## config.mk

```make
export PLATFORM = ihp-sg13g2
export DESIGN_NAME = rr_right_arbiter
export DESIGN_NICKNAME = d
export VERILOG_FILES = /design/src/rtl/arb_pkg.sv /design/src/rtl/right_priority.sv /design/src/rtl/rr_right_arbiter.sv
export SDC_FILE = /design/constraint.sdc
export NUM_CORES = 1
export LEC_CHECK = 0
export ABC_AREA = 1
export ABC_CLOCK_PERIOD_IN_PS = 1800
export BUFFER_PORTS_ARGS = -buffer_cell sg13g2_buf_4
export CAP_MARGIN = 10
export CELL_PAD_IN_SITES_DETAIL_PLACEMENT = 1
export CELL_PAD_IN_SITES_GLOBAL_PLACEMENT = 2
export CORE_ASPECT_RATIO = 0.8
export CORE_UTILIZATION = 34
export DETAILED_ROUTE_END_ITERATION = 16
export PLACE_DENSITY = 0.84
export SETUP_SLACK_MARGIN = 0.1
export SYNTH_ARGS = -nofsm -noshare
export SYNTH_HDL_FRONTEND = slang
export SYNTH_SLANG_ARGS = --single-unit
```

## constraint.sdc

```tcl
create_clock -name clk -period 1.8 [get_ports clk]
set_input_delay 0.36 -clock clk [delete_from_list [all_inputs] [get_ports clk]]
set_output_delay 0.36 -clock clk [all_outputs]
set_load 0.01 [all_outputs]
```

## src/rtl/arb_pkg.sv

```systemverilog
// arb_pkg -- shared types and helpers for the round-robin right-scanning arbiter.
//   arb_state_e   : FSM state encoding (IDLE, GRANT)
//   MAX_N         : widest request vector the helpers accept
//   idx_w()       : index width for an N-line arbiter ($clog2(N), min 1)
//   onehot_to_idx : binary index of the (single) set bit of a one-hot vector
package arb_pkg;

  typedef enum logic {
    IDLE  = 1'b0,
    GRANT = 1'b1
  } arb_state_e;

  localparam int MAX_N = 64;

  function automatic int idx_w(input int n);
    return (n < 2) ? 1 : $clog2(n);
  endfunction

  // OR-reduction of set-bit positions; exact for one-hot or all-zero inputs.
  function automatic int unsigned onehot_to_idx(input logic [MAX_N-1:0] oh);
    int unsigned idx;
    idx = 0;
    for (int i = 0; i < MAX_N; i++) begin
      if (oh[i]) idx = idx | unsigned'(i);
    end
    return idx;
  endfunction

endpackage

```

## src/rtl/right_priority.sv

```systemverilog
// right_priority -- combinational lowest-set-bit isolator.
//   in  [N-1:0] : arbitrary request vector
//   out [N-1:0] : one-hot vector holding only the lowest set bit of in (0 if in == 0)
module right_priority #(
  parameter int N = 16
) (
  input  logic [N-1:0] in,
  output logic [N-1:0] out
);

  // Two's complement keeps the lowest set bit and clears everything else.
  assign out = in & (~in + {{(N-1){1'b0}}, 1'b1});

endmodule

```

## src/rtl/rr_right_arbiter.sv

```systemverilog
// rr_right_arbiter -- registered round-robin arbiter, LSB-first scan from a
// rotating pointer. One grant is issued and held until the holder releases it.
//
// Optional feature macro: RR_ARB_TIMEOUT_EN
//   defined   : a grant is forcibly released after MAX_HOLD cycles, pulsing timeout
//   undefined : no hold counter, grant held indefinitely, timeout stays 0
//
// Ports
//   clk       in   1      rising-edge clock
//   rst       in   1      synchronous active-high reset
//   req       in   N      request vector
//   done      in   1      holder releases the grant (only looked at in GRANT)
//   gnt       out  N      registered one-hot grant, 0 when idle
//   gnt_valid out  1      high while gnt != 0
//   gnt_idx   out  IDX_W  binary index of gnt, 0 when idle
//   timeout   out  1      one-cycle pulse on forced release
//
// state | meaning
// IDLE  | no grant outstanding; pick next requester from sampled req
// GRANT | grant held stable; wait for done, request drop or hold limit
module rr_right_arbiter
  import arb_pkg::*;
#(
  parameter int N        = 16,
  parameter int MAX_HOLD = 8,
  localparam int IDX_W   = idx_w(N)
) (
  input  logic             clk,
  input  logic             rst,
  input  logic [N-1:0]     req,
  input  logic             done,
  output logic [N-1:0]     gnt,
  output logic             gnt_valid,
  output logic [IDX_W-1:0] gnt_idx,
  output logic             timeout
);

  if (N < 2 || N > MAX_N || MAX_HOLD < 1) begin : g_param_check
    $error("rr_right_arbiter: unsupported N or MAX_HOLD");
  end

  arb_state_e       state_q, state_d;
  logic [N-1:0]     gnt_q, gnt_d;
  logic             gnt_valid_q, gnt_valid_d;
  logic [IDX_W-1:0] gnt_idx_q, gnt_idx_d;
  logic [IDX_W-1:0] ptr_q, ptr_d;
  logic             timeout_q, timeout_d;

  logic [N-1:0]     mask;
  logic [N-1:0]     masked_req;
  logic [N-1:0]     pick_masked;
  logic [N-1:0]     pick_raw;
  logic [N-1:0]     pick;
  logic [MAX_N-1:0] pick_ext;
  logic [IDX_W-1:0] pick_idx;
  logic             release_req;
  logic             forced;

`ifdef RR_ARB_TIMEOUT_EN
  localparam int HC_W = $clog2(MAX_HOLD + 1);
  logic [HC_W-1:0] hold_cnt_q, hold_cnt_d;
`endif

  // Lines at or above the pointer are eligible first; explicit compare
  // rather than a shifted mask so non-power-of-two N behaves.
  always_comb begin
    mask = '0;
    for (int i = 0; i < N; i++) begin
      mask[i] = (i >= int'(ptr_q));
    end
  end

  assign masked_req = req & mask;

  right_priority #(.N(N)) u_pri_masked (
    .in  (masked_req),
    .out (pick_masked)
  );

  right_priority #(.N(N)) u_pri_raw (
    .in  (req),
    .out (pick_raw)
  );

  // Nothing at or above the pointer: wrap around to the lowest requester.
  assign pick = (|masked_req) ? pick_masked : pick_raw;

  always_comb begin
    pick_ext        = '0;
    pick_ext[N-1:0] = pick;
  end

  assign pick_idx = IDX_W'(onehot_to_idx(pick_ext));

  // Holder dropping its own request counts as a release.
  assign release_req = done | ~(|(req & gnt_q));

`ifdef RR_ARB_TIMEOUT_EN
  assign forced = (hold_cnt_q == HC_W'(MAX_HOLD));
`else
  assign forced = 1'b0;
`endif

  always_comb begin
    state_d     = state_q;
    gnt_d       = gnt_q;
    gnt_valid_d = gnt_valid_q;
    gnt_idx_d   = gnt_idx_q;
    ptr_d       = ptr_q;
    timeout_d   = 1'b0;
`ifdef RR_ARB_TIMEOUT_EN
    hold_cnt_d  = hold_cnt_q;
`endif
    case (state_q)
      IDLE: begin
        if (|req) begin
          gnt_d       = pick;
          gnt_idx_d   = pick_idx;
          gnt_valid_d = 1'b1;
          state_d     = GRANT;
`ifdef RR_ARB_TIMEOUT_EN
          hold_cnt_d  = HC_W'(1);
`endif
        end
      end
      GRANT: begin
        if (release_req || forced) begin
          gnt_d       = '0;
          gnt_valid_d = 1'b0;
          gnt_idx_d   = '0;
          ptr_d       = (gnt_idx_q == IDX_W'(N - 1)) ? '0 : gnt_idx_q + 1'b1;
          state_d     = IDLE;
          // A normal release on the same edge wins over the forced one.
          timeout_d   = forced & ~release_req;
`ifdef RR_ARB_TIMEOUT_EN
          hold_cnt_d  = '0;
`endif
        end else begin
`ifdef RR_ARB_TIMEOUT_EN
          hold_cnt_d  = hold_cnt_q + 1'b1;
`endif
        end
      end
      default: begin
        state_d     = IDLE;
        gnt_d       = '0;
        gnt_valid_d = 1'b0;
        gnt_idx_d   = '0;
      end
    endcase
  end

  always_ff @(posedge clk) begin
    if (rst) begin
      state_q     <= IDLE;
      gnt_q       <= '0;
      gnt_valid_q <= 1'b0;
      gnt_idx_q   <= '0;
      ptr_q       <= '0;
      timeout_q   <= 1'b0;
`ifdef RR_ARB_TIMEOUT_EN
      hold_cnt_q  <= '0;
`endif
    end else begin
      state_q     <= state_d;
      gnt_q       <= gnt_d;
      gnt_valid_q <= gnt_valid_d;
      gnt_idx_q   <= gnt_idx_d;
      ptr_q       <= ptr_d;
      timeout_q   <= timeout_d;
`ifdef RR_ARB_TIMEOUT_EN
      hold_cnt_q  <= hold_cnt_d;
`endif
    end
  end

  assign gnt       = gnt_q;
  assign gnt_valid = gnt_valid_q;
  assign gnt_idx   = gnt_idx_q;
  assign timeout   = timeout_q;

endmodule
```

## ihp-sg13g2_excerpts/config.mk

```make
# From ihp-sg13g2/config.mk (excerpt)
# A value set with ?= is a default, which the design's own settings replace.
export DONT_USE_CELLS += \
sg13g2_lgcp_1 \
sg13g2_sighold \
sg13g2_slgcp_1 \
sg13g2_dfrbp_2
export MIN_ROUTING_LAYER    ?= Metal2
export MAX_ROUTING_LAYER    ?= Metal5
```

## ihp-sg13g2_excerpts/tech.lef

```lef
# From ihp-sg13g2/lef/sg13g2_tech.lef (excerpt)
LAYER Metal1
  TYPE ROUTING ;
  DIRECTION HORIZONTAL ;
  PITCH 0.42 ;
  WIDTH 0.16 ;
END Metal1
LAYER Metal2
  TYPE ROUTING ;
  DIRECTION VERTICAL ;
  PITCH 0.48 ;
  WIDTH 0.20 ;
END Metal2
LAYER Metal3
  TYPE ROUTING ;
  DIRECTION HORIZONTAL ;
  PITCH 0.42 ;
  WIDTH 0.20 ;
END Metal3
LAYER Metal4
  TYPE ROUTING ;
  DIRECTION VERTICAL ;
  PITCH 0.48 ;
  WIDTH 0.20 ;
END Metal4
LAYER Metal5
  TYPE ROUTING ;
  DIRECTION HORIZONTAL ;
  PITCH 0.42 ;
  WIDTH 0.20 ;
END Metal5
# From ihp-sg13g2/lef/sg13g2_stdcell.lef (excerpt)
SITE CoreSite
  CLASS CORE ;
  SIZE 0.48 BY 3.78 ;
END CoreSite
```

## ihp-sg13g2_excerpts/setRC.tcl

```tcl
# From ihp-sg13g2/setRC.tcl (excerpt)
# Resistance in kohm and capacitance in pF, per um of wire. Final timing uses extracted values instead.
set_layer_rc -layer Metal2 -resistance 2.53519E-03 -capacitance 1.69121E-04
set_layer_rc -layer Metal3 -resistance 1.54329E-03 -capacitance 1.82832E-04
set_layer_rc -layer Metal4 -resistance 6.31424E-04 -capacitance 1.66454E-04
set_layer_rc -layer Metal5 -resistance 6.84051E-04 -capacitance 8.57431E-05
set_wire_rc -signal -resistance 2.07259E-03 -capacitance 1.73072E-04
set_wire_rc -clock -resistance 2.48603E-03 -capacitance 1.44812E-04
```

## ihp-sg13g2_excerpts/cells.lib

```liberty
/* An excerpt, not the whole library; the values are those that the flow read. It holds, for a
   selection of cell families, the type with the most total area after synthesis (run 1). Some cells
   of the worst setup path after layout (run 1) are included. Delay tables are given for some arcs
   of that path, cut to the rows and columns near its slews and loads. Everything else is left out.
   */
/* ihp-sg13g2/lib/sg13g2_stdcell_typ_1p20V_25C.lib */
library (sg13g2_stdcell_typ_1p20V_25C) {
  delay_model : table_lookup;
  capacitive_load_unit (1,pf);
  leakage_power_unit : "1pW";
  time_unit : "1ns";
  voltage_unit : "1V";
  nom_temperature : 25;
  nom_voltage : 1.2;
  operating_conditions (sg13g2_stdcell_typ_1p20V_25C) {
    process : 1;
    temperature : 25;
    voltage : 1.2;
  }
  lu_table_template (TIMING_DELAY_7x7ds1) {
    variable_1 : input_net_transition;
    variable_2 : total_output_net_capacitance;
  }
  cell (sg13g2_a21oi_1) {
    area : 9.072;
    cell_leakage_power : 114.477;
    pin (Y) {
      direction : "output";
      function : "!((A1*A2)+B1)";
    }
    pin (A1) {
      direction : "input";
      capacitance : 0.00301392;
    }
    pin (A2) {
      direction : "input";
      capacitance : 0.00304949;
    }
    pin (B1) {
      direction : "input";
      capacitance : 0.00287829;
    }
  }
  cell (sg13g2_a21oi_2) {
    area : 14.5152;
    pin (Y) {
      direction : "output";
      function : "!((A1*A2)+B1)";
      timing () {
        related_pin : "A1";
        timing_sense : negative_unate;
        timing_type : combinational;
        cell_rise (TIMING_DELAY_7x7ds1) {
          index_1 ("0.0186, 0.0966");
          index_2 ("0.001, 0.0468");
          values ( \
            "0.0426892, 0.17852", \
            "0.0672979, 0.210893" \
          );
        }
      }
    }
    pin (A1) {
      direction : "input";
      capacitance : 0.00581304;
    }
    pin (A2) {
      direction : "input";
      capacitance : 0.00608028;
    }
    pin (B1) {
      direction : "input";
      capacitance : 0.00564011;
    }
  }
  cell (sg13g2_buf_1) {
    area : 7.2576;
    pin (X) {
      direction : "output";
      function : "A";
      timing () {
        related_pin : "A";
        timing_sense : positive_unate;
        timing_type : combinational;
        cell_rise (TIMING_DELAY_7x7ds1) {
          index_1 ("0.0186, 0.0966");
          index_2 ("0.001, 0.0234");
          values ( \
            "0.0497009, 0.115315", \
            "0.0829743, 0.149228" \
          );
        }
      }
    }
    pin (A) {
      direction : "input";
      capacitance : 0.00226339;
    }
  }
  cell (sg13g2_dfrbpq_1) {
    area : 48.9888;
    cell_leakage_power : 510.516;
    pin (Q) {
      direction : "output";
      function : "IQ";
    }
    pin (CLK) {
      direction : "input";
      capacitance : 0.00276968;
    }
    pin (D) {
      direction : "input";
      capacitance : 0.00141962;
    }
    pin (RESET_B) {
      direction : "input";
      capacitance : 0.00508666;
    }
    ff (IQ,IQN) {
      clear : "RESET_B'";
      clocked_on : "CLK";
      next_state : "D";
    }
  }
  cell (sg13g2_dfrbpq_2) {
    area : 50.8032;
    pin (Q) {
      direction : "output";
      function : "IQ";
      timing () {
        related_pin : "CLK";
        timing_sense : non_unate;
        timing_type : rising_edge;
        cell_rise (TIMING_DELAY_7x7ds1) {
          index_1 ("0.0186, 0.0966");
          index_2 ("0.001, 0.0468");
          values ( \
            "0.167479, 0.239245", \
            "0.205028, 0.276785" \
          );
        }
      }
    }
    pin (CLK) {
      direction : "input";
      capacitance : 0.00277906;
    }
    pin (D) {
      direction : "input";
      capacitance : 0.00142328;
    }
    pin (RESET_B) {
      direction : "input";
      capacitance : 0.00513072;
    }
    ff (IQ,IQN) {
      clear : "RESET_B'";
      clocked_on : "CLK";
      next_state : "D";
    }
  }
  cell (sg13g2_inv_1) {
    area : 5.4432;
    cell_leakage_power : 63.0032;
    pin (Y) {
      direction : "output";
      function : "!(A)";
    }
    pin (A) {
      direction : "input";
      capacitance : 0.00286745;
    }
  }
  cell (sg13g2_nand2_1) {
    area : 7.2576;
    cell_leakage_power : 81.2456;
    pin (Y) {
      direction : "output";
      function : "!(A*B)";
    }
    pin (A) {
      direction : "input";
      capacitance : 0.00288593;
    }
    pin (B) {
      direction : "input";
      capacitance : 0.00297812;
    }
  }
  cell (sg13g2_nand3_1) {
    area : 9.072;
    pin (Y) {
      direction : "output";
      function : "!(A*B*C)";
      timing () {
        related_pin : "B";
        timing_sense : negative_unate;
        timing_type : combinational;
        cell_rise (TIMING_DELAY_7x7ds1) {
          index_1 ("0.0186, 0.0966");
          index_2 ("0.001, 0.0234, 0.039");
          values ( \
            "0.0295372, 0.0930953, 0.136422", \
            "0.057047, 0.136423, 0.18092" \
          );
        }
      }
    }
    pin (A) {
      direction : "input";
      capacitance : 0.00287977;
    }
    pin (B) {
      direction : "input";
      capacitance : 0.00300949;
    }
    pin (C) {
      direction : "input";
      capacitance : 0.00297917;
    }
  }
  cell (sg13g2_nor2_1) {
    area : 7.2576;
    cell_leakage_power : 82.9235;
    pin (Y) {
      direction : "output";
      function : "!(A+B)";
      timing () {
        related_pin : "B";
        timing_sense : negative_unate;
        timing_type : combinational;
        cell_fall (TIMING_DELAY_7x7ds1) {
          index_1 ("0.0186, 0.0966, 0.174");
          index_2 ("0.001, 0.0234");
          values ( \
            "0.0219387, 0.0737406", \
            "0.0431965, 0.119781", \
            "0.0545436, 0.154157" \
          );
        }
      }
    }
    pin (A) {
      direction : "input";
      capacitance : 0.00304068;
    }
    pin (B) {
      direction : "input";
      capacitance : 0.00291906;
    }
  }
  cell (sg13g2_nor2_2) {
    area : 10.8864;
    pin (Y) {
      direction : "output";
      function : "!(A+B)";
      timing () {
        related_pin : "A";
        timing_sense : negative_unate;
        timing_type : combinational;
        cell_fall (TIMING_DELAY_7x7ds1) {
          index_1 ("0.0966, 0.174, 0.3294");
          index_2 ("0.001, 0.0234, 0.039");
          values ( \
            "0.0488899, 0.091966, 0.11369", \
            "0.0630889, 0.119788, 0.147083", \
            "0.0821447, 0.160538, 0.196736" \
          );
        }
      }
    }
    pin (A) {
      direction : "input";
      capacitance : 0.00580332;
    }
    pin (B) {
      direction : "input";
      capacitance : 0.00560432;
    }
  }
  cell (sg13g2_o21ai_1) {
    area : 9.072;
    pin (Y) {
      direction : "output";
      function : "!((A1+A2)*B1)";
      timing () {
        related_pin : "A2";
        timing_sense : negative_unate;
        timing_type : combinational;
        cell_rise (TIMING_DELAY_7x7ds1) {
          index_1 ("0.0186, 0.0966");
          index_2 ("0.001, 0.0234, 0.039");
          values ( \
            "0.0584838, 0.216364, 0.323736", \
            "0.0878974, 0.251992, 0.359716" \
          );
        }
      }
    }
    pin (A1) {
      direction : "input";
      capacitance : 0.00337155;
    }
    pin (A2) {
      direction : "input";
      capacitance : 0.0033406;
    }
    pin (B1) {
      direction : "input";
      capacitance : 0.00320963;
    }
  }
}
```

* Word-level counts from Yosys, hierarchy flattened
Cells that the tools add are included.
Word-level totals: output and inout bits 22, register bits after elaboration 26, input bits 19
Operators by class: $lt $le $gt $ge 15, reduce and logical (&&, ||, !) cells 5, bitwise logic cells 9, muxes and demuxes 29, equality and inequality tests 3, add/sub/neg operators 3
Operators by type and width (number):
- $and 16x16->16 | 4
- $mux 16 | 3
- $reduce_or 16->1 | 3
- $mux 4 | 11
- $add 16x1->16 const B | 2
- $not 16->16 | 2
- $pmux 16 s2 | 1
- $ge 4x4->1 const A | 7
- $ge 3x4->1 const A | 4
- $mux 3 | 4
- $ge 1x4->1 const A | 2
- $ge 2x4->1 const A | 2
- $pmux 4 s2 | 1
- $mux 1 | 5
- $add 4x1->4 const B | 1
- $eq 4x4->1 const B | 1
- $mux 2 | 2
- $pmux 1 s2 | 2
- $reduce_and 2->1 | 2
- $ne 2x1->1 const B | 1
- $ne 2x2->1 const B | 1
- $not 1->1 | 2
- $or 1x1->1 | 1

* Logic depth before layout (Yosys ltp)
Gate-level depths: netlist (run 1).
depth in word-level cells 23, gate-level depth with buffers 15, gate-level depth less buffers 15

* Hierarchy
A second synthesis (run 1) with hierarchy kept.
Second synthesis, totals: cell total of the unflattened synthesis 358, area, all modules 4185.8 sq um
Modules (own cells, without submodules):
- rr_right_arbiter | area each 3579.8 sq um, instances 1, cells each 284, seq. area each 1273.7 sq um
- right_priority | area each 303.0 sq um, instances 2, cells each 37, seq. area each 0.0 sq um

* Worst setup path before layout (run 1)
No wires, ideal clock.
path type input -> register, start point input req[0], end point register gnt_idx_q[0], in the netlist gnt_idx[0], arrival time 1449 ps, cell stages on the path 10, required time 1675 ps, setup slack 226 ps, cells stage by stage nor2_2 > nand4_1 > nor4_2 > nand4_1 > nor3_2 > nand2_2 > o21ai_1 > buf_8 > nand2_2 > a21oi_2
On the way: cells in the longest elaborated chain, start to end 22
RTL lines:
- start, declared | line rr_right_arbiter.sv:30 | input logic [N-1:0] req,
- $and 16x16->16 | line rr_right_arbiter.sv:73 | assign masked_req = req & mask;
- $not 16->16 | line right_priority.sv:12 | assign out = in & (~in + {{(N-1){1'b0}}, 1'b1});
- $add 16x1->16 | line right_priority.sv:12
- $and 16x16->16 | line right_priority.sv:12
- $mux 16 | line rr_right_arbiter.sv:86 | assign pick = (|masked_req) ? pick_masked : pick_raw;
- $mux 1 | line arb_pkg.sv:24 | if (oh[i]) idx = idx | unsigned'(i);
- $mux 2 (2 in series) | line arb_pkg.sv:24
- $mux 3 (4 in series) | line arb_pkg.sv:24
- $mux 4 (8 in series) | line arb_pkg.sv:24
- $mux 4 | line rr_right_arbiter.sv:116 | if (|req) begin
- $pmux 4 s2 | line rr_right_arbiter.sv:114 | case (state_q)
- end signal, assigned | line rr_right_arbiter.sv:168 | gnt_idx_q <= gnt_idx_d;
- end, declared | line rr_right_arbiter.sv:45 | logic [IDX_W-1:0] gnt_idx_q, gnt_idx_d;
Parallel ways exist; a longest one is shown, timed or not. The select of a mux whose other input is x is not followed. A chain may end at the register's enable or synchronous reset.

* Worst setup path after layout (run 1)
start point register ptr_q[1], end point register gnt_idx_q[3], in the netlist gnt_idx[3]
On the way: cells in the longest elaborated chain, start to end 16
RTL lines:
- start, declared | line rr_right_arbiter.sv:46 | logic [IDX_W-1:0] ptr_q, ptr_d;
- start signal, assigned | line rr_right_arbiter.sv:169 | ptr_q <= ptr_d;
- $ge 1x4->1 (tied with other cells) | line rr_right_arbiter.sv:69 | mask[i] = (i >= int'(ptr_q));
- $and 16x16->16 * | line rr_right_arbiter.sv:73
- $not 16->16 | line right_priority.sv:12
- $add 16x1->16 | line right_priority.sv:12
- $and 16x16->16 | line right_priority.sv:12
- $mux 16 * | line rr_right_arbiter.sv:86
- $mux 4 (7 in series) | line arb_pkg.sv:24
- $mux 4 * | line arb_pkg.sv:24
- $mux 4 * | line rr_right_arbiter.sv:116
- $pmux 4 s2 * | line rr_right_arbiter.sv:114
Every way passes the cells marked *; elsewhere a longest branch is shown, timed or not. The select of a mux whose other input is x is not followed.

* Use of the excerpt's cells after synthesis (run 1)
Cells by type:
- dfrbpq_1 | number 26, area 1273.7 sq um
- nand2_1 | number 65, area 471.7 sq um
- a21oi_1 | number 27, area 244.9 sq um
- nor2_1 | number 32, area 232.2 sq um
- nand3_1 | number 17, area 154.2 sq um
- inv_1 | number 28, area 152.4 sq um
- o21ai_1 | number 14, area 127.0 sq um
- nor2_2 | number 8, area 87.1 sq um
- a21oi_2 | number 3, area 43.5 sq um
- buf_1 | number 5, area 36.3 sq um
- other types (21) | number 73, area 796.5 sq um
- all cells | number 298, area 3619.7 sq um

* Cell delays on the worst setup path of the routed design (run 1)
Extracted parasitics: loads include the wires, and delays are computed at the effective capacitance, not at the whole load.
Launch: path type register -> register, clock arrival at the launching flip-flop 0.1948 ns
Arc by arc:
- dfrbpq_2 | timing arc CLK -> Q, edge in and out rise -> rise, wire delay to the input 0.0000 ns, input slew 0.0502 ns, fanout 6, load capacitance 0.0433 pF, cell delay 0.2486 ns
- nor2_2 | timing arc A -> Y, edge in and out rise -> fall, wire delay to the input 0.0004 ns, input slew 0.0975 ns, fanout 4, load capacitance 0.0236 pF, cell delay 0.0924 ns
- buf_1 | timing arc A -> X, edge in and out fall -> fall, wire delay to the input 0.0002 ns, input slew 0.0606 ns, fanout 1, load capacitance 0.0045 pF, cell delay 0.0791 ns
- o21ai_1 | timing arc A2 -> Y, edge in and out fall -> rise, wire delay to the input 0.0000 ns, input slew 0.0250 ns, fanout 2, load capacitance 0.0118 pF, cell delay 0.1375 ns
- nand2_1 | timing arc A -> Y, edge in and out rise -> fall, wire delay to the input 0.0002 ns, input slew 0.1484 ns, fanout 1, load capacitance 0.0034 pF, cell delay 0.0755 ns
- nor2_1 | timing arc A -> Y, edge in and out fall -> rise, wire delay to the input 0.0000 ns, input slew 0.0540 ns, fanout 1, load capacitance 0.0067 pF, cell delay 0.0870 ns
- nor2b_2 | timing arc B_N -> Y, edge in and out rise -> rise, wire delay to the input 0.0001 ns, input slew 0.0762 ns, fanout 2, load capacitance 0.0118 pF, cell delay 0.1386 ns
- buf_1 | timing arc A -> X, edge in and out rise -> rise, wire delay to the input 0.0002 ns, input slew 0.0774 ns, fanout 1, load capacitance 0.0040 pF, cell delay 0.0837 ns
- nand3_1 | timing arc C -> Y, edge in and out rise -> fall, wire delay to the input 0.0000 ns, input slew 0.0283 ns, fanout 1, load capacitance 0.0096 pF, cell delay 0.1128 ns
- buf_8 | timing arc A -> X, edge in and out fall -> fall, wire delay to the input 0.0001 ns, input slew 0.1102 ns, fanout 7, load capacitance 0.0475 pF, cell delay 0.1211 ns
- nor2_1 | timing arc B -> Y, edge in and out fall -> rise, wire delay to the input 0.0004 ns, input slew 0.0348 ns, fanout 2, load capacitance 0.0109 pF, cell delay 0.1000 ns
- nor2_1 | timing arc A -> Y, edge in and out rise -> fall, wire delay to the input 0.0001 ns, input slew 0.1064 ns, fanout 1, load capacitance 0.0050 pF, cell delay 0.0667 ns
- nand2_1 | timing arc A -> Y, edge in and out fall -> rise, wire delay to the input 0.0000 ns, input slew 0.0620 ns, fanout 1, load capacitance 0.0038 pF, cell delay 0.0441 ns
- nor2_1 | timing arc B -> Y, edge in and out rise -> fall, wire delay to the input 0.0000 ns, input slew 0.0367 ns, fanout 1, load capacitance 0.0073 pF, cell delay 0.0430 ns
- nand3_1 | timing arc B -> Y, edge in and out fall -> rise, wire delay to the input 0.0001 ns, input slew 0.0357 ns, fanout 1, load capacitance 0.0103 pF, cell delay 0.0635 ns
- nand2_2 | timing arc A -> Y, edge in and out rise -> fall, wire delay to the input 0.0002 ns, input slew 0.0641 ns, fanout 1, load capacitance 0.0128 pF, cell delay 0.0690 ns
- a21oi_2 | timing arc A1 -> Y, edge in and out fall -> rise, wire delay to the input 0.0002 ns, input slew 0.0627 ns, fanout 1, load capacitance 0.0039 pF, cell delay 0.0654 ns
End of the path: arrival time 1.8252 ns, required time 1.8737 ns, setup slack 0.0485 ns

==> results of run 1 <==
[power breakdown]
group          switching (W)  internal, W
clock network       0.000127     0.000106
registers          0.0000269     0.000818
logic               0.000168     0.000132
total               0.000322      0.00106
[timing repair]
action / 4_1_cts / 5_1_grt
gates resized for setup: 4 / 60
endpoints found under the setup margin: 7 / 20
hold buffers: 0 / 0
pin swaps: 2 / 21
setup buffers: 1 / 22
[sequential cells by signal (all words and copies together), names as in the netlist]
name,cells
state_q,1
gnt_valid,1
gnt,16
gnt_idx,4
ptr_q,4
[cell families after synthesis]
logic type | count (synthesis)
buffers and inverters | 39
AO/OA/AOI/OAI | 49
XOR/XNOR | 2
other | 2
AND/OR/NAND/NOR | 180
flip-flops | 26
[Yosys cell counts, types with 2 or more instances]
cell / instances
a21o_1: 2
a21oi_1: 27
a21oi_2: 3
a221oi_1: 2
and2_1: 2
and3_1: 2
buf_1: 5
buf_8: 2
dfrbpq_1: 26
inv_1: 28
inv_2: 3
nand2_1: 65
nand2_2: 12
nand2b_1: 10
nand3_1: 17
nand4_1: 6
nor2_1: 32
nor2_2: 8
nor2b_1: 8
nor2b_2: 2
nor3_1: 9
nor3_2: 2
nor4_1: 3
o21ai_1: 14
xor2_1: 2
[path summary, 6_finish.rpt]
check,from,end,cells after the start
worst max-delay path,ptr_q[1]$_SDFFE_PP0P_,gnt_idx[3]$_SDFFE_PP0P_,16
worst min register to register,gnt_valid$_SDFFE_PP0P_,gnt_valid$_SDFFE_PP0P_,2
worst min-delay path,gnt_valid$_SDFFE_PP0P_,gnt_valid$_SDFFE_PP0P_,2
worst max register to register,ptr_q[1]$_SDFFE_PP0P_,gnt_idx[3]$_SDFFE_PP0P_,16
[layer usage]
metal | track usage | part of all wire | wire [um] | vias up
Metal1 | - | - | - | 1209
Metal2 | 0.1652 | 0.52 | 5397 | 1029
Metal3 | 0.1298 | 0.47 | 4967 | 16
Metal4 | 0 | 0.011 | 112 | 0
Metal5 | 0 | 0 | 0 | -
[final cells by class]
type,count,share of cell area
sequential,26,0.2492
clock inverter,2,0.002121
tie,27,0.03818
multi-input combinational,231,0.4454
timing repair buffer,98,0.2160
clock buffer,5,0.01414
inverter,31,0.03499
[worst max-delay path, delay by kind of cell (launching register included)]
kind / cells / cell delay [ps]
DFF: 1 / 250
AOI/OAI and AO/OA: 2 / 210
buffers and inverters: 3 / 280
and+or+nand+nor: 11 / 890
[stage by stage]
stage	hold slack, ps	cell area [um2]	power, W
after floorplan	302.5	3801	0.0009867
after global placement	293.1	4547	0.001104
after detailed placement	297.6	4547	0.001107
after CTS	317.0	4647	0.001339
after global routing	313.7	5133	0.001442
final	308.7	5133	0.001379
==> results list, run 1 <==
- Clock latency on the worst-skew pair, taken at its later pin, is 190 ps.
- Largest driver fanout on the critical path: 7
* Ranking of synthesized cells by area: dfrbpq_1, nand2_1, a21oi_1
- After legalization and detailed placement, the total HPWL measured 8526 um.
* Worst voltage drop across the vdd grid: 3626 uV
* GRT Total Usage: 0.07289
- Clock tree synthesis selected as its root buffer the cell buf_4.
- Slew Viols, Final: 0
- TritonCTS built the clock tree.
* Area taken by multi-input logic gates: 2286 um2
- Static leakage: 314.2 nW
* Residual DRC count: 0
* Share of synthesized area spent on multiplexers: 0
* Fin crit period: 1752 ps
* Via-per-instance ratio: 5.367
- Area added between synthesis and finish: 41.80%
* RSZ-0062 raised after global routing: true
* Max Cap Violations: 0
- Dominant combinational cell family by area after synthesis: simple AND/OR/NAND/NOR gates
- Synthesis produced a netlist whose cell count is 298.
* Critical path, cell by cell: nor2_2 -> buf_1 -> o21ai_1 -> nand2_1 -> nor2_1 -> nor2b_2 -> buf_1 -> nand3_1 -> buf_8 -> nor2_1 -> nor2_1 -> nand2_1 -> nor2_1 -> nand3_1 -> nand2_2 -> a21oi_2
- Buffers placed on the I/O ports in this run total 39.
* Top library cells by usage in the layout, fill and taps aside: buf_1, nand2_1, buf_4
- For this run, the top clock speed supported by timing is 0.5709 GHz.
- Once detail routing completed, the nets flagged for antenna violations numbered 0.
- Number of detailed-routing iterations run before antenna repair: 4
- The initialized floorplan defines 24 standard-cell rows.
- Crit path capture type: flop
- In this run the tightest slew margin relative to its limit is 0.8878.
- Setup violations remaining at the end of the flow were counted as 0.
* Number of filler cells placed in the layout: 785
- Vias in the first global route: 2417
* Outcome: finished clean
* Post-Route Setup TNS: 0 ps
* Number of buffers created by CTS: 5
- The number of hold violations in the final report came to 0.
- For this configuration, the core starts out at a cell density of 0.3478.
- Crit path launch type: flop
- Overall die area: 19140 um2
- Worst clock skew: 4.279 ps
- STA puts the critical path data arrival time at 1830 ps.
* Overflow left after global routing: 0
- Each instance of the synthesized netlist takes up on average 12.15 um2.
- Highest-delay cell along the critical path: dfrbpq_2
- Most frequent standard cell in the layout excluding fill and tap cells: buf_1
- Total routed wirelength: 10480 um
- The tightest min-delay check is of the flop to flop type.
- The synthesized netlist occupies a cell area of 3620 um2.
* Core Area: 10410 um2
- Pwr Density: 268.7 nW/um2
- Reg clk slew, reported paths: 50 ps
* Cell repeated most along the worst path: nor2_1
- The largest total area in the synthesized netlist belongs to dfrbpq_1.
- In this run the deepest clock path goes through 2 buffers.
* Number of register bits inferred by synthesis: 26
* I/O pin count: 41
* Critical path class: flop to flop
* Number of cells in the finished layout apart from fillers: 420
- Top cell type's share of synthesized area: 0.3519
- Max-fanout violation count: 0
- For flop-to-flop paths, the worst setup slack is 50 ps.
- Sequential standard cell area: 1279 um2
- For this run, the share of the core covered by cells in the final layout is 0.4932.
- For this floorplan the total number of well-tap instances is 0.
* Initial detailed-routing violation count: 112
- Of the cells placed in the final design, the portion with a size suffix greater than 1 is 0.3262.
- In this run the number of H-tree levels came out at 2.
- Worst Max-Slew Pin Slew: 281.4 ps
- STA puts the critical path data required time at 1870 ps.
- Post-layout worst setup margin: 48.49 ps
* Clk sink count: 26
* Cell Count Post-Placement: 390
- DR vias: 2254
- In this run, distinct cell masters in the synthesized netlist total 31.
- Fraction of the mapped netlist area in simple logic gates: 0.4296
* Largest net degree at the start of global routing: 9
- Chip Height: 127.3 um
- Flip-flop cell with the highest count after synthesis: dfrbpq_1
- Delay of the slowest cell on the worst path: 250 ps
- The compound-cell area share of the yosys netlist came to 0.1328.
- Wire length of the first global-routing pass: 15440 um
* Post-Place Setup Slack: -50.28 ps
* Share of the yosys chip area belonging to registers: 0.3519
- Routability-driven placement finished with a final weighted congestion of 0.4907.
* NumNets Final: 439
* Post-route fraction of the period consumed by the critical path: 0.9731
* Xor and xnor fraction of the mapped netlist area: 0.008020
- For this run, the number of Yosys warnings is 1.
* Number of antenna violations at the first check in global routing: 0
- After detailed routing, the average wire length per cell comes to 24.95 um.
* Chip Width: 150.4 um
* Total inserted antenna cells: 0
Note: power is estimated with default switching activity, not from simulation.
==> run 2: changes to the inputs <==
CORE_ASPECT_RATIO = 1.75   (was 0.8)
==> run 2 against run 1 <==
Register-to-register slack got worse by 20 ps. Clock skew is 0.56 ps higher. Utilization increased by 0.69 points. Power up 0.51%. Sequential power about the same. Design area fell by 0.39%. Maximum frequency is 1.4% lower. Sequential share of layout area is 0.13 points higher. Largest power group unchanged. Clock power increased by 4%. Worst setup slack got worse by 25 ps. Via count grew 5.4%.
==> results list, run 2 (synthesized netlist as in run 1, its figures left out) <==
- Max-fanout violation count: 0 (unchanged)
- Total routed wirelength: 11010 um (was 10480 um)
- The most common cell after layout, fill and taps aside is buf_1 (unchanged).
- Critical path class: flop to flop (unchanged)
* Effective utilization at floorplan: 0.3540 (was 0.3478)
- Number of endpoints failing setup at the final stage: 0 (unchanged)
- Worst Max-Slew Pin Slew: 192.2 ps (was 281.4 ps)
- The cell at the root of the clock tree is buf_4 (unchanged).
* Overall die area: 19380 um2 (was 19140 um2)
- The headroom to the max-slew limit was 0.9234 (was 0.8878).
- The arrival time of the worst setup path came to 1850 ps (was 1830 ps).
* Number of rows in the core area: 35 (was 24)
- Via-per-instance ratio: 5.422 (was 5.367)
* Crit path capture type: flop (unchanged)
- Chip Height: 171.5 um (was 127.3 um)
- Non-Filler Cell Area, Final: 5113 um2 (was 5133 um2)
- GRT Total Usage: 0.07984 (was 0.07289)
- Number of cells in the finished layout apart from fillers: 438 (was 420)
- Register-to-register path setup slack: 20 ps (was 50 ps)
- Fin crit period: 1776 ps (was 1752 ps)
- Instance area at placement: 4799 um2 (was 4547 um2)
- Core utilization of the finished layout: 0.5001 (was 0.4932)
* Post-Place Setup Slack: -117.0 ps (was -50.28 ps)
* Clk sink count: 26 (unchanged)
- The worst setup skew after layout came to 4.837 ps (was 4.279 ps).
- The average wire per cell in the routed design came to 25.13 um (was 24.95 um).
- The path category of the worst min-delay check is input port to flop (was flop to flop).
- Total inserted antenna cells: 0 (unchanged)
- Port Buffer Count: 39 (unchanged)
- Clock Path Buffers: 2 (unchanged)
- The CTS tree is done (unchanged).
- Top library cells by usage in the layout, fill and taps aside: buf_1, nand2_1, buf_4 (unchanged)
- The placed cell count was 414 (was 390).
- Outcome: finished clean (unchanged)
- Crit Reg-Reg Endpoint: gnt_idx[2]$_SDFFE_PP0P_ (was gnt_idx[3]$_SDFFE_PP0P_)
* Clock latency reported for the late side of the worst-skew pair: 190 ps (about the same)
* NumNets Final: 457 (was 439)
* R2R depth: 15 (was 16)
- The number of hold violations in the final report came to 0 (unchanged).
- The number of fill cells was 814 (was 785).
- Core Area: 10220 um2 (was 10410 um2)
- The largest voltage drop on the vdd net is 2530 uV (was 3626 uV).
* I/O pin count: 41 (unchanged)
- Sequential standard cell area: 1281 um2 (was 1279 um2)
- Chip Width: 113.0 um (was 150.4 um)
- Reg clk slew, reported paths: 50 ps (about the same)
- Area added between synthesis and finish: 41.25% (was 41.80%)
* Number of buffers created by CTS: 5 (unchanged)
* Largest driver fanout on the critical path: 6 (was 7)
* Slew Viols, Final: 0 (unchanged)
- Placer congestion estimate: 0.5038 (was 0.4907)
- Crit path launch type: flop (unchanged)
* Cells on Worst Hold Path: 2 (unchanged)
* Post-route fraction of the period consumed by the critical path: 0.9868 (was 0.9731)
- Number of detailed-routing iterations run before antenna repair: 4 (unchanged)
* Max Cap Violations: 0 (unchanged)
- The flip-flop count of the largest register after layout is 16 (unchanged).
* Startpoint of the worst register-to-register path: ptr_q[1]$_SDFFE_PP0P_ (unchanged)
- The deepest level of the CTS H-tree is 2 (unchanged).
- Number of antenna violations at the first check in global routing: 0 (unchanged)
- ANT nets after route: 0 (unchanged)
* Overflow left after global routing: 0 (unchanged)
* Initial detailed-routing violation count: 131 (was 112)
* RSZ-0062 raised after global routing: true (unchanged)
- Vias in the first global route: 2466 (was 2417)
* Proportion of layout cells with a drive suffix above 1: 0.2466 (was 0.3262)
- The multi-input logic area is 2159 um2 (was 2286 um2).
- The ratio of total power to cell area was 271.1 nW/um2 (was 268.7 nW/um2).
- The hold path startpoint was rst (was gnt_valid$_SDFFE_PP0P_).
- The total number of tap cells was 0 (unchanged).
- The leakage power total was 293.7 nW (was 314.2 nW).
* Max Clk Rate: 0.5630 GHz (was 0.5709 GHz)
- The remaining design rule violation count is 0 (unchanged).
* Data required time at the worst endpoint: 1880 ps (was 1870 ps)
* Worst Hold Path EP: gnt_idx[2]$_SDFFE_PP0P_ (was gnt_valid$_SDFFE_PP0P_)
- The quantity of hold-fixing buffers added after cts came to 0 (unchanged).
- Post-layout worst setup margin: 23.83 ps (was 48.49 ps)
* Largest net degree at the start of global routing: 9 (unchanged)
* Wire length of the first global-routing pass: 16580 um (was 15440 um)
- DR vias: 2375 (was 2254)
* Final HPWL DP: 9140 um (was 8526 um)
-- run 2: worst max-delay path, stage by stage, from the launching register on --
cell and delay [ps]:
dfrbpq_2 230, nor2_2 90, buf_1 90, o21ai_1 100
nand2_1 80, nor2_1 80, nor2b_2 140, nand3_1 170
nor2_2 140, buf_2 120, nand3_1 110, nand2_2 70
nor2_2 40, nand3_1 40, nand2_1 60, a21oi_2 70
-- run 2: area by class of cell --
cell class              instances  share of cell area
clock buffers                   5             0.01419
clock inverters                 2            0.002129
inverters                      31             0.03442
multi-input cells             231              0.4223
flip-flops and latches         26              0.2505
tie cells                      27             0.03833
repair buffers                116              0.2381
-- run 2: per-stage QoR --
| stage | hold slack, ps | power [W] | setup TNS, ps |
|---|---|---|---|
| 2_1_floorplan | 302.5 | 0.0009867 | 0 |
| 3_3_place_gp | 293.8 | 0.001120 | -262.8 |
| 3_5_place_dp | 296.3 | 0.001126 | -396.2 |
| 4_1_cts | 292.5 | 0.001373 | 0 |
| 5_1_grt | 280.5 | 0.001453 | -274.8 |
| 6_report | 302.4 | 0.001386 | 0 |
-- run 2: repair_timing --
action                                  4_1_cts  5_1_grt
endpoints found under the setup margin        7       16
gates resized for setup                       6       19
hold endpoints to repair                      0        0
pin swaps                                     1       19
setup buffers                                 1       16
-- run 2: worst max path at each step --
stage | from | endpoint | slack, ps | depth (start not counted)
after detailed placement | req[2] | gnt_idx[1]$_SDFFE_PP0P_ | -120 | 15
final | ptr_q[1]$_SDFFE_PP0P_ | gnt_idx[2]$_SDFFE_PP0P_ | 20 | 15
after CTS | ptr_q[2]$_SDFFE_PP0P_ | gnt_idx[2]$_SDFFE_PP0P_ | 110 | 15
after global routing | ptr_q[1]$_SDFFE_PP0P_ | gnt_idx[1]$_SDFFE_PP0P_ | -60 | 14
after global placement | req[0] | gnt_idx[1]$_SDFFE_PP0P_ | -80 | 15
after floorplan | req[0] | gnt_idx[0]$_SDFFE_PP0P_ | 230 | 10
-- run 2: metal layers --
layer,global-route usage,routed length [um],vias up
Metal1,-,-,1248
Metal2,0.2277,6459,1063
Metal3,0.1030,3859,64
Metal4,0.003676,688,0
Metal5,0,0,-
-- run 2: power breakdown --
part / switching, W / internal [W] / total, W
clock network: 0.000137 / 0.000107 / 0.000243
registers: 0.0000256 / 0.000818 / 0.000844
logic: 0.000165 / 0.000134 / 0.000299
total: 0.000327 / 0.00106 / 0.00139
==> run 3: changes to the inputs <==
PLACE_DENSITY = not set   (was 0.84)
PLACE_DENSITY_LB_ADDON = 0.1   (was not set)
==> run 3 against run 2 <==
Register-to-register slack improved by 70 ps. Clock power about the same. Largest cell class unchanged. Critical endpoint is now gnt_idx[0]$_SDFFE_PP0P_. Worst setup slack improved by 72 ps. First-iteration DRC count decreased by 31%. Wire length decreased by 1.3%. Via count decreased by 3.3%. Non-clock buffer count unchanged. Clock skew increased by 2.4 ps. Clock-buffer cell count unchanged. Sequential share of layout area decreased by 0.32 points. Sequential cell count unchanged.
==> results list, run 3 (synthesized netlist as in run 1, its figures left out) <==
- Total routed wirelength: 10860 um (was 11010 um)
* Metal3 routed wirelength: 4029 um (was 3859 um)
- The final period demand of the worst path was 1704 ps (was 1776 ps).
- Worst Max-Slew Pin Slew: 280.0 ps (was 192.2 ps)
- The clock transition at the registers of the reported paths was 60 ps (was 50 ps).
- The buffers plus inverters on the worst setup path came to 3 (was 2).
- Critical path, cell by cell: buf_1 -> nand2_1 -> nand2_1 -> nor2_2 -> nor2_2 -> nand3_1 -> nor2b_2 -> nand3_1 -> buf_1 -> nor2_2 -> buf_8 -> a21oi_1 -> nand2_1 -> nor2_1 -> nand3_1 -> nand2_1 -> a21oi_2 (was nor2_2 -> buf_1 -> o21ai_1 -> nand2_1 -> nor2_1 -> nor2b_2 -> nand3_1 -> nor2_2 -> buf_2 -> nand3_1 -> nand2_2 -> nor2_2 -> nand3_1 -> nand2_1 -> a21oi_2).
- Tapcell Cnt: 0 (unchanged)
* Worst voltage drop across the vdd grid: 7135 uV (was 2530 uV)
* Max Clk Rate: 0.5868 GHz (was 0.5630 GHz)
- Post-Route Setup TNS: 0 ps (unchanged)
- Routed Metal2 length: 6598 um (was 6459 um)
- The total number of clock tree sinks came to 26 (unchanged).
* Metal4 wire length: 234 um (was 688 um)
* Clock tree from TritonCTS: done (unchanged)
* Cell family with the largest share of critical-path delay: simple AND/OR/NAND/NOR gates (unchanged)
* Routed wirelength normalized by instance count: 24.80 um (was 25.13 um)
* Pwr Density: 267.5 nW/um2 (was 271.1 nW/um2)
* Proportion of layout cells with a drive suffix above 1: 0.2877 (was 0.2466)
* Critical path class: flop to flop (unchanged)
- Max-fanout violation count: 0 (unchanged)
- Worst clock skew: 7.265 ps (was 4.837 ps)
* Largest driver fanout on the critical path: 6 (unchanged)
- Number of endpoints failing setup at the final stage: 0 (unchanged)
- ANT nets after route: 0 (unchanged)
* Most frequent standard cell in the layout excluding fill and tap cells: buf_1 (unchanged)
- The number of top-level pins came to 41 (unchanged).
- Port Buffer Count: 39 (unchanged)
* Clock Root Buffer: buf_4 (unchanged)
- Worst Min Path Start: rst (unchanged)
* Static leakage: 296.1 nW (was 293.7 nW)
- Core Area: 10220 um2 (unchanged)
* Number of detailed-routing iterations run before antenna repair: 4 (unchanged)
* Final Hold Vio Count: 0 (unchanged)
- The placed cell count was 411 (was 414).
- Crit path capture type: flop (unchanged)
- The estimated wirelength of the detail-placed design was 9029 um (was 9140 um).
- Chip Height: 171.5 um (unchanged)
* Largest net degree at the start of global routing: 9 (unchanged)
- The final clock period utilization by the worst path came to 0.9468 (was 0.9868).
- Class of the worst hold path: input port to flop (unchanged)
- The number of vias per cell after detailed routing is 5.244 (was 5.422).
- Total inserted antenna cells: 0 (unchanged)
* Number of filler cells placed in the layout: 796 (was 814)
* Number of rows in the core area: 35 (unchanged)
* Residual DRC count: 0 (unchanged)
- The layout overhead on the synthesized area is 43.11% (was 41.25%).
- Number of antenna violations at the first check in global routing: 0 (unchanged)
- Outcome: finished clean (unchanged)
* Maximum level of the CTS H-tree: 2 (unchanged)
* Number of cells in the finished layout apart from fillers: 438 (unchanged)
- Chip Width: 113.0 um (unchanged)
- Crit path launch type: flop (unchanged)
- Highest-delay cell along the critical path: dfrbpq_2 (unchanged)
* Cell repeated most along the worst path: nand2_1
- RSZ-0062 raised after global routing: true (unchanged)
- The leftover overflow at the end of global routing came to 0 (unchanged).
- The multi-input logic area is 2224 um2 (was 2159 um2).
* Max reg flops: 16 (unchanged)
- The critical path's largest stage delay came to 230 ps (about the same).
- The headroom to the max-slew limit was 0.8883 (was 0.9234).
- Top library cells by usage in the layout, fill and taps aside: buf_1, nand2_1, buf_4 (unchanged)
* Data required time at the worst endpoint: 1870 ps (was 1880 ps)
* Setup crit start: ptr_q[1]$_SDFFE_PP0P_ (unchanged)
- Sequential standard cell area: 1281 um2 (unchanged)
- The number of DRC markers in iteration 0 is 91 (was 131).
- Effective utilization at floorplan: 0.3540 (unchanged)
- Vias in the first global route: 2373 (was 2466)
* Number of buffers created by CTS: 5 (unchanged)
* Clock latency reported for the late side of the worst-skew pair: 200 ps (was 190 ps)
- Number of buffers inserted for hold repair after clock tree synthesis: 0 (unchanged)
* Slew Viols, Final: 0 (unchanged)
- Clock Path Buffers: 2 (unchanged)
- The max-cap check violation count was 0 (unchanged).
* Overall die area: 19380 um2 (unchanged)
- Placer congestion estimate: 0.5152 (was 0.5038)
* Startpoint of the worst register-to-register path: ptr_q[1]$_SDFFE_PP0P_ (unchanged)
- The first-pass GRT wire length is 15940 um (was 16580 um).
* NumNets Final: 457 (unchanged)
- The routed via count is 2297 (was 2375).
- The overall fraction of global-route tracks in use is 0.07759 (was 0.07984).
* CP Data Arrival Time: 1780 ps (was 1850 ps)
-- run 3: changes by cell type in the layout (fill, tap and decap cells not counted) --
cell,delta
nor2_1,-1
nor2b_2,-1
buf_2,+1
nand2_1,-11
buf_1,-1
nor3_2,-4
nor2b_1,+1
nand2_2,+11
nor2_2,+1
a21oi_1,-10
nor3_1,+4
a21oi_2,+10
-- run 3: worst paths after layout --
check / endpoint / cells past startpoint / slack (ps)
worst max-delay path: gnt_idx[0]$_SDFFE_PP0P_ / 17 / 100
worst min-delay path: gnt_idx[3]$_SDFFE_PP0P_ / 2 / 310
worst max register to register: gnt_idx[0]$_SDFFE_PP0P_ / 17 / 100
worst min register to register: gnt_valid$_SDFFE_PP0P_ / 2 / 310
-- run 3: what timing repair did --
action | in CTS | in global routing
pin swaps | 5 | 18
gates resized for setup | 4 | 46
setup buffers | 2 | 18
endpoints found under the setup margin | 16 | 21
-- run 3: metal layers --
metal,vias to the layer above,global-route usage,share of wire
Metal5,-,0,0
Metal3,21,0.1048,0.37
Metal2,1034,0.2186,0.61
Metal4,0,0,0.022
Metal1,1242,-,-
-- run 3: layout make-up --
type,count,share of cell area
clock buffers,5,0.01401
inverters,31,0.03398
tie cells,27,0.03783
flip-flops and latches,26,0.2473
multi-input cells,231,0.4294
clock inverters,2,0.002102
repair buffers,116,0.2354
-- run 3: metrics by stage --
step | worst slack (ps) | power [W] | instance area (um2) | hold WS (ps) | utilization
2_1_floorplan | 226.1 | 0.0009867 | 3801 | 302.5 | -
3_3_place_gp | -50.04 | 0.001113 | 4707 | 295.8 | 0.4603
3_5_place_dp | -76.88 | 0.001117 | 4707 | 310.7 | 0.4603
4_1_cts | 103.0 | 0.001363 | 4834 | 302.0 | 0.4728
5_1_grt | -33.44 | 0.001449 | 5180 | 297.2 | 0.5067
6_report | 95.82 | 0.001386 | 5180 | 310.8 | 0.5067
-- run 3: power breakdown --
part	total (W)	switching (W)	internal, W
Clock	0.000245	0.000138	0.000107
Combinational	0.000297	0.000165	0.000132
Sequential	0.000843	0.0000252	0.000818
